$ cat src/rtl/dmi_async_queue_source_if.sv
// Handshake and crossing bundle between the DTM-side enqueue logic and the queue sink.
// The slave modport is the queue source. The master modport is its environment.
interface dmi_async_queue_source_if #(
  parameter int DEPTH = 8,
  parameter int WIDTH = 41
);
  localparam int AW = $clog2(DEPTH) + 1;

  logic                   enq_valid;
  logic                   enq_ready;
  logic [WIDTH-1:0]       enq_bits;
  logic [DEPTH*WIDTH-1:0] async_mem;
  logic [AW-1:0]          async_widx;
  logic [AW-1:0]          async_ridx;
  logic                   async_source_valid;
  logic                   async_sink_valid;

  modport slave (
    input  enq_valid, enq_bits, async_ridx, async_sink_valid,
    output enq_ready, async_mem, async_widx, async_source_valid
  );

  modport master (
    output enq_valid, enq_bits, async_ridx, async_sink_valid,
    input  enq_ready, async_mem, async_widx, async_source_valid
  );
endinterface

$ cat src/rtl/dmi_async_queue_source.sv
// Enqueue half of the DTM->DM async request queue. It publishes the register file
// and a Gray write index, and it consumes the sink's Gray read index.
module dmi_aqs_sync #(
  parameter int W      = 1,
  parameter int STAGES = 3
) (
  input  logic         clock,
  input  logic         reset_n,
  input  logic [W-1:0] d_in,
  output logic [W-1:0] d_out
);
  logic [STAGES-1:0][W-1:0] chain_q, chain_d;

  always_comb begin
    chain_d = {chain_q[STAGES-2:0], d_in};
  end

  always_ff @(posedge clock or negedge reset_n) begin
    if (!reset_n) chain_q <= '0;
    else          chain_q <= chain_d;
  end

  assign d_out = chain_q[STAGES-1];
endmodule

module dmi_async_queue_source #(
  parameter int DEPTH       = 8,
  parameter int WIDTH       = 41,
  parameter int SYNC_STAGES = 3
) (
  input  logic                       clock,
  input  logic                       reset_n,
  dmi_async_queue_source_if.slave    q
);
  localparam int AW = $clog2(DEPTH) + 1;
  localparam int IW = AW - 1;
  // Full when the Gray indices differ in exactly the top two bits.
  localparam logic [AW-1:0] FULL_MASK = AW'(3) << (AW - 2);

  function automatic logic [AW-1:0] bin2gray(input logic [AW-1:0] b);
    return b ^ (b >> 1);
  endfunction

  logic [AW-1:0] ridx_s;
  logic          sink_ok;

  dmi_aqs_sync #(.W(AW), .STAGES(SYNC_STAGES)) u_ridx_sync (
    .clock(clock), .reset_n(reset_n), .d_in(q.async_ridx), .d_out(ridx_s)
  );

  dmi_aqs_sync #(.W(1), .STAGES(SYNC_STAGES)) u_sink_sync (
    .clock(clock), .reset_n(reset_n), .d_in(q.async_sink_valid), .d_out(sink_ok)
  );

  logic [AW-1:0]                widx_bin_q, widx_bin_d;
  logic [AW-1:0]                widx_gray_q, widx_gray_d;
  logic [DEPTH-1:0][WIDTH-1:0]  mem_q, mem_d;
  logic                         src_valid_q, src_valid_d;
  logic                         full, ready, fire;

  always_comb begin
    full  = (widx_gray_q == (ridx_s ^ FULL_MASK));
    ready = sink_ok & ~full;
    fire  = q.enq_valid & ready;
  end

  always_comb begin
    widx_bin_d  = widx_bin_q;
    widx_gray_d = widx_gray_q;
    mem_d       = mem_q;
    src_valid_d = 1'b1;
    // Losing the sink rewinds the index; it re-handshakes from 0 and the entries are left untouched.
    if (!sink_ok) begin
      widx_bin_d  = '0;
      widx_gray_d = '0;
    end else if (fire) begin
      mem_d[widx_bin_q[IW-1:0]] = q.enq_bits;
      widx_bin_d                = widx_bin_q + 1'b1;
      widx_gray_d               = bin2gray(widx_bin_d);
    end
  end

  always_ff @(posedge clock or negedge reset_n) begin
    if (!reset_n) begin
      widx_bin_q  <= '0;
      widx_gray_q <= '0;
      mem_q       <= '0;
      src_valid_q <= 1'b0;
    end else begin
      widx_bin_q  <= widx_bin_d;
      widx_gray_q <= widx_gray_d;
      mem_q       <= mem_d;
      src_valid_q <= src_valid_d;
    end
  end

  assign q.enq_ready          = ready;
  assign q.async_mem          = mem_q;
  assign q.async_widx         = widx_gray_q;
  assign q.async_source_valid = src_valid_q;
endmodule
$ cat src/flat_wrapper.sv
// flat-port wrapper written by rule: the top's interface ports become plain ports
module dmi_async_queue_source_flat 
#(
  parameter int DEPTH       = 8,
  parameter int WIDTH       = 41,
  parameter int SYNC_STAGES = 3
)
  (clock, reset_n, q_enq_valid, q_enq_bits, q_async_ridx, q_async_sink_valid, q_enq_ready, q_async_mem, q_async_widx, q_async_source_valid);
  dmi_async_queue_source_if #(.DEPTH(DEPTH), .WIDTH(WIDTH)) q_i ();
  input  logic clock;
  input  logic reset_n;
  input wire logic [$bits(q_i.enq_valid)-1:0] q_enq_valid;
  input wire logic [$bits(q_i.enq_bits)-1:0] q_enq_bits;
  input wire logic [$bits(q_i.async_ridx)-1:0] q_async_ridx;
  input wire logic [$bits(q_i.async_sink_valid)-1:0] q_async_sink_valid;
  output wire logic [$bits(q_i.enq_ready)-1:0] q_enq_ready;
  output wire logic [$bits(q_i.async_mem)-1:0] q_async_mem;
  output wire logic [$bits(q_i.async_widx)-1:0] q_async_widx;
  output wire logic [$bits(q_i.async_source_valid)-1:0] q_async_source_valid;
  assign q_i.enq_valid = q_enq_valid;
  assign q_i.enq_bits = q_enq_bits;
  assign q_i.async_ridx = q_async_ridx;
  assign q_i.async_sink_valid = q_async_sink_valid;
  assign q_enq_ready = q_i.enq_ready;
  assign q_async_mem = q_i.async_mem;
  assign q_async_widx = q_i.async_widx;
  assign q_async_source_valid = q_i.async_source_valid;
  dmi_async_queue_source #(.DEPTH(DEPTH), .WIDTH(WIDTH), .SYNC_STAGES(SYNC_STAGES)) u_core (.clock(clock), .reset_n(reset_n), .q(q_i));
endmodule
$ cat config.mk
export PLATFORM = asap7
export DESIGN_NAME = dmi_async_queue_source_flat
export DESIGN_NICKNAME = d
export VERILOG_FILES = /design/src/rtl/dmi_async_queue_source_if.sv /design/src/rtl/dmi_async_queue_source.sv /design/src/flat_wrapper.sv
export SDC_FILE = /design/constraint.sdc
export NUM_CORES = 1
export LEC_CHECK = 0
export BUFFER_PORTS_ARGS = -buffer_cell BUFx2_ASAP7_75t_R
export CAP_MARGIN = 0
export CELL_PAD_IN_SITES_DETAIL_PLACEMENT = 1
export CELL_PAD_IN_SITES_GLOBAL_PLACEMENT = 1
export CORE_UTILIZATION = 36
export CORNER = BC
export CTS_CLUSTER_DIAMETER = 10
export DETAILED_ROUTE_END_ITERATION = 8
export PLACE_DENSITY = 0.67
export SYNTH_ARGS = -nofsm -noshare
export SYNTH_HDL_FRONTEND = slang
export SYNTH_SLANG_ARGS = --single-unit
$ cat constraint.sdc
# times in ps, capacitances in fF
create_clock -name clock -period 290 [get_ports clock]
set_clock_uncertainty 10 [all_clocks]
set_input_delay 29 -clock clock [delete_from_list [all_inputs] [get_ports clock]]
set_output_delay 29 -clock clock [all_outputs]
set_load 1 [all_outputs]
==> flow_summary.json, run 1 <==
{
  "slowest_stage": "DFFASRHQNx1",
  "synth_comb_area_leader": "compound AO/OA/AOI/OAI gates",
  "timing.fmax_ghz": 3.622,
  "wl_m2_um": 2683,
  "slew_headroom_pct": 43.56,
  "layout_common_cells": "577 x BUFx2, 352 x TIEHIx1, 351 x DFFASRHQNx1",
  "via_per_inst": 6.861,
  "ys_warn_count": 1,
  "dr_wl_m4_um": 834,
  "reg2reg_depth": 6,
  "initial_utilization_pct": 36.35,
  "routed_wl_um": 7293,
  "ys_top_cells_by_area": "DFFASRHQNx1 58%, AOI21x1 8.3%, AO21x1 7.2%",
  "grt_pass1_vias": 16930,
  "cts_buffer_depth": 3,
  "nets": 2457,
  "grt_overflow": 0,
  "outcome": "finished, final reports clean",
  "critical-path-max-stage-delay_ps": 52,
  "syn-cell-area_um2": 230.7,
  "cpLargestDelayFamily": "simple AND/OR/NAND/NOR gates",
  "r2r-start": "u_core.q.async_widx[2]$_DFFE_PN0P_",
  "firstDrtPassIters": 4,
  "grt_pass1_wl_um": 10560,
  "required_ps": 251,
  "dp.cells": 2421,
  "num_rows": 93,
  "min_path_cells": 5,
  "drv_slew": 0,
  "yosysTopAreaCell": "DFFASRHQNx1",
  "max_cap_viol_count": 0,
  "path_max_fanout": 14,
  "syn_inst": 1520,
  "ys_ff_latch": 351,
  "htree_levels": 1,
  "dpl.hpwl_um": 4869,
  "die_h_um": 27.31,
  "r2r_end": "u_core.q.async_mem[306]$_DFFE_PN0P_",
  "wl_per_cell_um": 2.747,
  "setup_viol": 0,
  "leakagePower_nw": 142.9,
  "wl_m3_um": 3533,
  "synth_compound_area_share_pct": 22.17,
  "synth_area_per_cell_um2": 0.1518,
  "cp_cell_sequence": "XNOR2x1 > OR4x2 > AND2x2 > BUFx2",
  "ant_nets": 0,
  "startpoint_type": "flop",
  "crit_type": "flop to output port",
  "die_area_um2": 746.0,
  "synth.distinct_cells": 31,
  "die_x_um": 27.31,
  "final_common_cell": "BUFx2",
  "finalCritPeriodShare_pct": 95.21,
  "finalCriticalPeriod_ps": 276.1,
  "synth-xor-area-share_pct": 0.7142,
  "crit_arrival_ps": 237,
  "portBuffers": 382,
  "synthAdderAreaFrac_pct": 0,
  "drc_errors": 0,
  "ys_seq_area_share_pct": 57.68,
  "cts.sinks": 351,
  "rrSetupSlack_ps": 21,
  "grt_max_degree": 83,
  "syn2layout_area_growth_pct": 29.73,
  "ioPinCount": 383,
  "rsz0062_at_grt": "no",
  "yosys.area.top_type_share_pct": 57.68,
  "path_buf_inv": 1,
  "drtIter0Drc": 476,
  "min_from": "q_enq_bits[21]",
  "hold_path_class": "primary input to flop",
  "hold_violations": 0,
  "clkTransAtPathRegs_ps": 16,
  "drive_gt1_share_pct": 34.64,
  "antenna-diode-count": 0,
  "gp_congestion": 0.5596,
  "cts_tree": "built",
  "hold_end": "u_core.q.async_mem[226]$_DFFE_PN0P_",
  "p_per_area_mw_per_mm2": 16300,
  "tightest_slew_ps": 180.6,
  "vdd_drop_max_mv": 6.370,
  "core-area_um2": 634.6,
  "tns_ps": 0,
  "layoutNonFillerInstCount": 2655,
  "grtUsageTotal_pct": 11.52,
  "vias": 18220,
  "cts_buffers": 21,
  "cp-end-kind": "output port",
  "synth_simple_gate_area_share_pct": 7.724,
  "clock_latency_ps": 70,
  "root_buffer": "BUFx8"
}
==> state kept, by name, summed over array words and instances, names as in the netlist <==
register                     count
u_core.q.async_mem             328
u_core.u_ridx_sync.chain_d       8
u_core.q.async_widx              4
u_core.u_ridx_sync.d_out         4
u_core.widx_bin_q                3
u_core.u_sink_sync.chain_d       2
u_core.q.async_source_valid      1
u_core.u_sink_sync.d_out         1
==> worst min-delay path, stage by stage <==
cell,delay [ps]
BUFx2,11
BUFx2,12
BUFx2,14
OR3x1,19
OA21x2,12
==> cells in the mapped netlist (all sizes together) <==
library cell	number
DFFASRHQN	351
INV	348
AO21	211
AOI21	164
OA21	123
OR3	123
BUF	112
AND3	44
AND2	7
NOR2	7
XNOR2	6
OA211	5
AND5	4
XOR2	4
OR5	3
AND4	2
NAND2	2
OR4	2
OAI21	1
TIEHI	1
==> area by class of cell <==
cell class	count	area (um2)
clock buffer	28	7.436
clock inverter	9	2.289
multi-input combinational	708	71.00
inverter	348	15.27
sequential	351	133.1
tie	352	15.40
timing repair buffer	626	48.01
fill	4249	335.3
tap	233	6.794
==> per-layer routing <==
metal | global-route usage [%] | part of all wire (%)
M6 | 0 | 0
M5 | 2.008 | 3.3
M3 | 23.54 | 48
M7 | 0 | 0
M4 | 3.120 | 11
M2 | 27.74 | 37
==> how the worst max path moves through the flow <==
stage / slack, ps / cells after the start / startpoint / end
5_1_grt: 3 / 4 / u_core.q.async_widx[1]$_DFFE_PN0P_ / q_enq_ready
2_1_floorplan: 77 / 6 / u_core.q.async_widx[0]$_DFFE_PN0P_ / q_enq_ready
6_report: 14 / 4 / u_core.q.async_widx[2]$_DFFE_PN0P_ / q_enq_ready
3_3_place_gp: 41 / 6 / u_core.q.async_widx[0]$_DFFE_PN0P_ / u_core.q.async_mem[20]$_DFFE_PN0P_
4_1_cts: 1 / 5 / u_core.q.async_widx[3]$_DFFE_PN0P_ / q_enq_ready
3_5_place_dp: 39 / 6 / u_core.q.async_widx[0]$_DFFE_PN0P_ / u_core.q.async_mem[20]$_DFFE_PN0P_
==> kinds of logic after synthesis <==
logic type	after synthesis
compound gates	504
buf+inv	460
flops	351
simple gates	194
xor+xnor	10
other cells	1
==> stage by stage <==
stage	cell area [um2]	hold slack (ps)	total power [mW]	utilization, %	setup WS (ps)
2_1_floorplan	246.0	2.097	2.823	-	76.90
4_1_cts	299.1	0.09696	4.897	47.13	1.091
3_5_place_dp	275.0	20.19	3.355	43.34	39.24
5_1_grt	299.3	0.6907	5.026	47.16	2.829
3_3_place_gp	275.0	20.29	3.341	43.34	41.26
6_report	299.3	4.523	4.879	47.16	13.90
==> timing repair <==
item | in CTS | in global routing
hold buffers | 194 | 1
endpoints found under the hold margin | 416 | 1
setup buffers | 1 | 2
endpoints found under the setup margin | 1 | 1
pin swaps | 0 | 0
==> report_power, final <==
| group | switching (mW) | total [mW] | leakage [nW] | internal, mW |
|---|---|---|---|---|
| registers | 0.197 | 2.10 | 41.2 | 1.90 |
| clock network | 0.711 | 1.46 | 8.36 | 0.751 |
| logic | 0.651 | 1.32 | 93.3 | 0.667 |
| total | 1.56 | 4.88 | 143 | 3.32 |
Note: power is estimated with default switching activity, not from simulation.
==> run 2, diff against run 1 <==
--- a/config.mk
+++ b/config.mk
@@ -13,7 +13,7 @@
 export CORNER = BC
 export CTS_CLUSTER_DIAMETER = 10
 export DETAILED_ROUTE_END_ITERATION = 8
-export PLACE_DENSITY = 0.67
+export PLACE_DENSITY_LB_ADDON = 0.15
 export SYNTH_ARGS = -nofsm -noshare
 export SYNTH_HDL_FRONTEND = slang
 export SYNTH_SLANG_ARGS = --single-unit
==> constraint.sdc (replaced) <==
# times in ps, capacitances in fF
create_clock -name clock -period 240 [get_ports clock]
set_clock_uncertainty 10 [all_clocks]
set_input_delay 24 -clock clock [delete_from_list [all_inputs] [get_ports clock]]
set_output_delay 24 -clock clock [all_outputs]
set_load 1 [all_outputs]
==> run 2 against run 1 <==
  * The flow now finishes with violations (negative setup slack)
  * Power is 20% higher
  * Combinational power is 21% higher
  * Non-clock buffer count is 21 higher
  * Global-route usage is 0.10 points lower
  * Critical endpoint unchanged
==> flow_summary.json, run 2 (synthesis gave the netlist of run 1 again) <==
{
  "grt_pass1_vias": 16720,
  "grt_overflow": 0,
  "vdd_drop_max_mv": 6.960,
  "required_ps": 206,
  "max_cap_viol_count": 0,
  "layout_common_cells": "548 x BUFx2, 352 x TIEHIx1, 351 x DFFASRHQNx1",
  "clkTransAtPathRegs_ps": 15,
  "timing.fmax_ghz": 4.013,
  "initial_utilization_pct": 36.35,
  "finalCriticalPeriod_ps": 249.2,
  "dpl_worst_slack_ps": 3.697,
  "path_max_fanout": 2,
  "leakagePower_nw": 159.2,
  "num_rows": 93,
  "grt_use_m2_pct": 27.19,
  "m3_usage_pct": 24.04,
  "via_per_inst": 6.938,
  "grt_max_degree": 71,
  "p_per_area_mw_per_mm2": 19080,
  "cp_cell_sequence": "XOR2x1 > OR4x2 > BUFx6f > AND2x4 > BUFx6f",
  "die_x_um": 27.31,
  "crit_top_cell": "BUFx6f",
  "portBuffers": 382,
  "hold_path_class": "primary input to asynchronous set/reset pin",
  "tightest_slew_ps": 173.3,
  "holdWs_ps": 3.129,
  "setup_viol": 10,
  "gr-max-usage-layer": "M2",
  "gp_congestion": 0.5671,
  "ioPinCount": 383,
  "crit_arrival_ps": 215,
  "startpoint_type": "flop",
  "grt_pass1_wl_um": 10470,
  "routed_wl_um": 7456,
  "total_power_mw": 5.848,
  "rsz0062_at_grt": "yes",
  "grtUsageTotal_pct": 11.42,
  "cts_buffer_depth": 3,
  "antenna-diode-count": 0,
  "finalCritPeriodShare_pct": 103.8,
  "use_m4_pct": 2.605,
  "cp-end-kind": "output port",
  "cts_tree": "built",
  "die_h_um": 27.31,
  "nets": 2478,
  "core-area_um2": 634.6,
  "slew_headroom_pct": 45.86,
  "firstDrtPassIters": 3,
  "largest_reg_flops": 328,
  "wl_per_cell_um": 2.789,
  "crit_type": "flop to output port",
  "violations": "negative setup slack",
  "hold_violations": 0,
  "clock_latency_ps": 70,
  "die_area_um2": 746.0,
  "setup_ws_ps": -9.188,
  "cts.sinks": 351,
  "cts_buffers": 21,
  "tns_ps": -20.04,
  "drv_slew": 0,
  "rrSetupSlack_ps": -2,
  "htree_levels": 1,
  "drive_gt1_share_pct": 35.20,
  "slowest_stage": "DFFASRHQNx1",
  "syn2layout_area_growth_pct": 32.87,
  "drtIter0Drc": 409,
  "root_buffer": "BUFx8",
  "ant_nets": 0,
  "final_common_cell": "BUFx2",
  "dpl.hpwl_um": 4909,
  "outcome": "finished with violations",
  "final_util_pct": 48.30,
  "drc_errors": 0,
  "critical-path-max-stage-delay_ps": 48,
  "reg2reg_depth": 6,
  "vias": 18550
}
==> run 2: critical path, delay by kind of cell (launching register included) <==
family | cells | cell delay [ps]
and+or+nand+nor | 2 | 46
buffers and inverters | 2 | 27
DFF | 1 | 48
xor gates and xnor gates | 1 | 22
==> run 2: final cells by class <==
cell class / instances / area (um2)
fillers: 4277 / 328.1
flip-flops and latches: 351 / 133.1
multi-input cells: 708 / 71.41
repair buffers: 647 / 55.61
tie cells: 352 / 15.40
inverters: 348 / 15.27
clock buffers: 27 / 7.319
well taps: 233 / 6.794
clock inverters: 7 / 1.648
==> run 2: routing by layer <==
| layer | up-vias | wire length (um) |
|---|---|---|
| M3 | 1252 | 3717 |
| M2 | 10780 | 2824 |
| M1 | 6273 | - |
| M7 | - | 0 |
| M4 | 237 | 707 |
| M6 | 0 | 1 |
| M5 | 2 | 204 |
==> run 2: worst paths after layout <==
check,startpoint,end
worst max-delay path,u_core.u_ridx_sync.d_out[0]$_DFF_PN0_,q_enq_ready
worst min register to register,u_core.u_ridx_sync.chain_d[11]$_DFF_PN0_,u_core.u_ridx_sync.d_out[3]$_DFF_PN0_
min in group clock,q_enq_bits[2],u_core.q.async_mem[43]$_DFFE_PN0P_
worst max register to register,u_core.q.async_widx[3]$_DFFE_PN0P_,u_core.q.async_mem[207]$_DFFE_PN0P_
max in group asynchronous,reset_n,u_core.q.async_mem[195]$_DFFE_PN0P_
worst min-delay path,reset_n,u_core.q.async_mem[92]$_DFFE_PN0P_
==> run 2: power by group <==
group	total, mW	switching [mW]	internal [mW]
sequential	2.53	0.235	2.30
combinational	1.60	0.782	0.818
clock	1.72	0.830	0.885
==> run 2: metrics by stage <==
stage / std cells / instance area, um2
final: 2673 / 306.5
after global routing: 2673 / 306.5
after CTS: 2636 / 299.4
after detailed placement: 2432 / 277.7
after global placement: 2432 / 277.7
after floorplan: 1871 / 246.0
==> run 2: timing repair <==
action	CTS	global route
hold buffers	165	0
setup buffers	5	23
resized for setup	6	51
gates cloned	0	14
pin swaps	1	13
endpoints found under the setup margin	3	187
hold endpoints to repair	636	0
==> run 3, diff against run 2 <==
--- a/config.mk
+++ b/config.mk
@@ -9,8 +9,9 @@
 export CAP_MARGIN = 0
 export CELL_PAD_IN_SITES_DETAIL_PLACEMENT = 1
 export CELL_PAD_IN_SITES_GLOBAL_PLACEMENT = 1
-export CORE_UTILIZATION = 36
+export CORE_UTILIZATION = 40
 export CORNER = BC
+export CTS_BUF_LIST = BUFx4_ASAP7_75t_R BUFx8_ASAP7_75t_R BUFx16f_ASAP7_75t_R
 export CTS_CLUSTER_DIAMETER = 10
 export DETAILED_ROUTE_END_ITERATION = 8
 export PLACE_DENSITY_LB_ADDON = 0.15
==> run 3 against run 2 <==
  * Via count increased by 0.51%
  * Worst setup slack worse by 0.55 ps
  * The run still ends with negative setup slack unresolved
  * Combinational power about the same
  * Final area down 0.59%
==> flow_summary.json, run 3 (synthesis gave the netlist of run 1 again) <==
{
  "ant_nets": 0,
  "r2r_end": "u_core.q.async_mem[161]$_DFFE_PN0P_",
  "reg2reg_depth": 8,
  "grt_overflow": 0,
  "syn2layout_area_growth_pct": 32.10,
  "min_from": "q_enq_bits[21]",
  "drc_errors": 0,
  "min_path_cells": 5,
  "p_per_area_mw_per_mm2": 19950,
  "final_util_pct": 53.49,
  "fillers": 3990,
  "vdd_drop_max_mv": 6.304,
  "clkTransAtPathRegs_ps": 17,
  "antenna-diode-count": 0,
  "timing.fmax_ghz": 4.004,
  "layout_common_cells": "577 x BUFx2, 352 x TIEHIx1, 351 x DFFASRHQNx1",
  "grtUsageTotal_pct": 12.24,
  "required_ps": 206,
  "grt_pass1_wl_um": 10320,
  "finalCriticalPeriod_ps": 249.7,
  "dr_wl_m4_um": 725,
  "portBuffers": 382,
  "num_rows": 88,
  "die_h_um": 26.01,
  "dpl.hpwl_um": 4728,
  "core-area_um2": 569.7,
  "holdWs_ps": 2.657,
  "initial_utilization_pct": 40.49,
  "path_max_fanout": 2,
  "firstDrtPassIters": 4,
  "cts_tree": "built",
  "rrSetupSlack_ps": -4,
  "r2r-start": "u_core.q.async_widx[2]$_DFFE_PN0P_",
  "crit_type": "flop to output port",
  "wl_m2_um": 2638,
  "tightest_slew_ps": 239.9,
  "max_cap_viol_count": 0,
  "via_per_inst": 7.071,
  "wl_per_cell_um": 2.698,
  "drv_slew": 0,
  "tns_ps": -16.38,
  "slew_headroom_pct": 25.03,
  "cp-end-kind": "output port",
  "grt_pass1_vias": 17040,
  "hold_violations": 0,
  "largest_reg_flops": 328,
  "ioPinCount": 383,
  "final_common_cell": "BUFx2",
  "rsz0062_at_grt": "yes",
  "cts_buffers": 24,
  "setup_ws_ps": -9.736,
  "nets": 2491,
  "outcome": "finished with violations",
  "leakagePower_nw": 152.3,
  "startpoint_type": "flop",
  "finalCritPeriodShare_pct": 104.1,
  "root_buffer": "BUFx8",
  "hold_path_class": "primary input to flop",
  "total_power_mw": 6.078,
  "crit_start": "u_core.u_ridx_sync.d_out[0]$_DFF_PN0_",
  "wl_m3_um": 3532,
  "drive_gt1_share_pct": 35.65,
  "cts_buffer_depth": 3,
  "vias": 18640,
  "htree_levels": 1,
  "clock_latency_ps": 74,
  "die_x_um": 26.01,
  "crit_arrival_ps": 216,
  "grt_max_degree": 62,
  "die_area_um2": 676.7,
  "setup_viol": 4,
  "hold_end": "u_core.q.async_mem[144]$_DFFE_PN0P_",
  "drtIter0Drc": 324,
  "gp_congestion": 0.5679,
  "cts.sinks": 351,
  "dpl_worst_slack_ps": 9.696,
  "violations": "negative setup slack",
  "routed_wl_um": 7113
}
-- run 3: cell types whose count changed in the layout (fill, tap and decap cells not counted), moves of 3 or more --
cell,before,now
BUFx2,548,577
BUFx12f,15,5
BUFx3,40,33
BUFx6f,33,37
BUFx12,3,0
BUFx24,4,1
BUFx4,0,3
BUFx4f,4,1
-- run 3: worst max-delay path, stage by stage, from the launching register on --
cell         delay (ps)
DFFASRHQNx1          50
XOR2x1               21
OR4x2                33
BUFx6f               14
AND2x4               12
BUFx6f               12
-- run 3: where the power goes --
group	switching [mW]	internal [mW]	total, mW
Clock	0.923	1.04	1.96
Combinational	0.773	0.804	1.58
Sequential	0.241	2.30	2.54
-- run 3: area by class of cell --
cell class	instances	area [um2]	area share, %
sequential	351	133.1	43.67
multi-input combinational	708	71.12	23.34
timing repair buffer	657	52.91	17.36
tie	352	15.40	5.053
inverter	348	15.27	5.010
clock buffer	31	8.413	2.761
tap	176	5.132	1.684
clock inverter	13	3.412	1.120
-- run 3: worst max-delay path by stage --
stage	slack [ps]	to
2_1_floorplan	32	q_enq_ready
3_3_place_gp	13	u_core.q.async_mem[75]$_DFFE_PN0P_
3_5_place_dp	10	u_core.q.async_mem[29]$_DFFE_PN0P_
4_1_cts	-13	q_enq_ready
5_1_grt	-19	q_enq_ready
6_report	-10	q_enq_ready
-- run 3: metrics by stage --
| step | std cells | cell area [um2] |
|---|---|---|
| after floorplan | 1871 | 246.0 |
| after global placement | 2378 | 275.6 |
| after detailed placement | 2378 | 275.6 |
| after CTS | 2624 | 302.4 |
| after global routing | 2636 | 304.7 |
| final | 2636 | 304.7 |
-- run 3: timing repair --
item	CTS	global route
pin swaps	3	8
resized for setup	5	17
hold endpoints to repair	542	2
setup buffers	6	11
setup endpoints to repair	1	64
cloned	0	1
hold buffers	196	1
-- run 3: metal layers --
metal / part of all wire [%] / track usage (%) / up-vias
M1: - / - / 6309
M2: 37 / 28.99 / 10710
M3: 50 / 25.64 / 1371
M4: 10 / 2.853 / 253
M5: 2.9 / 2.268 / 2
M6: 0.084 / 0 / 0
M7: 0 / 0 / -
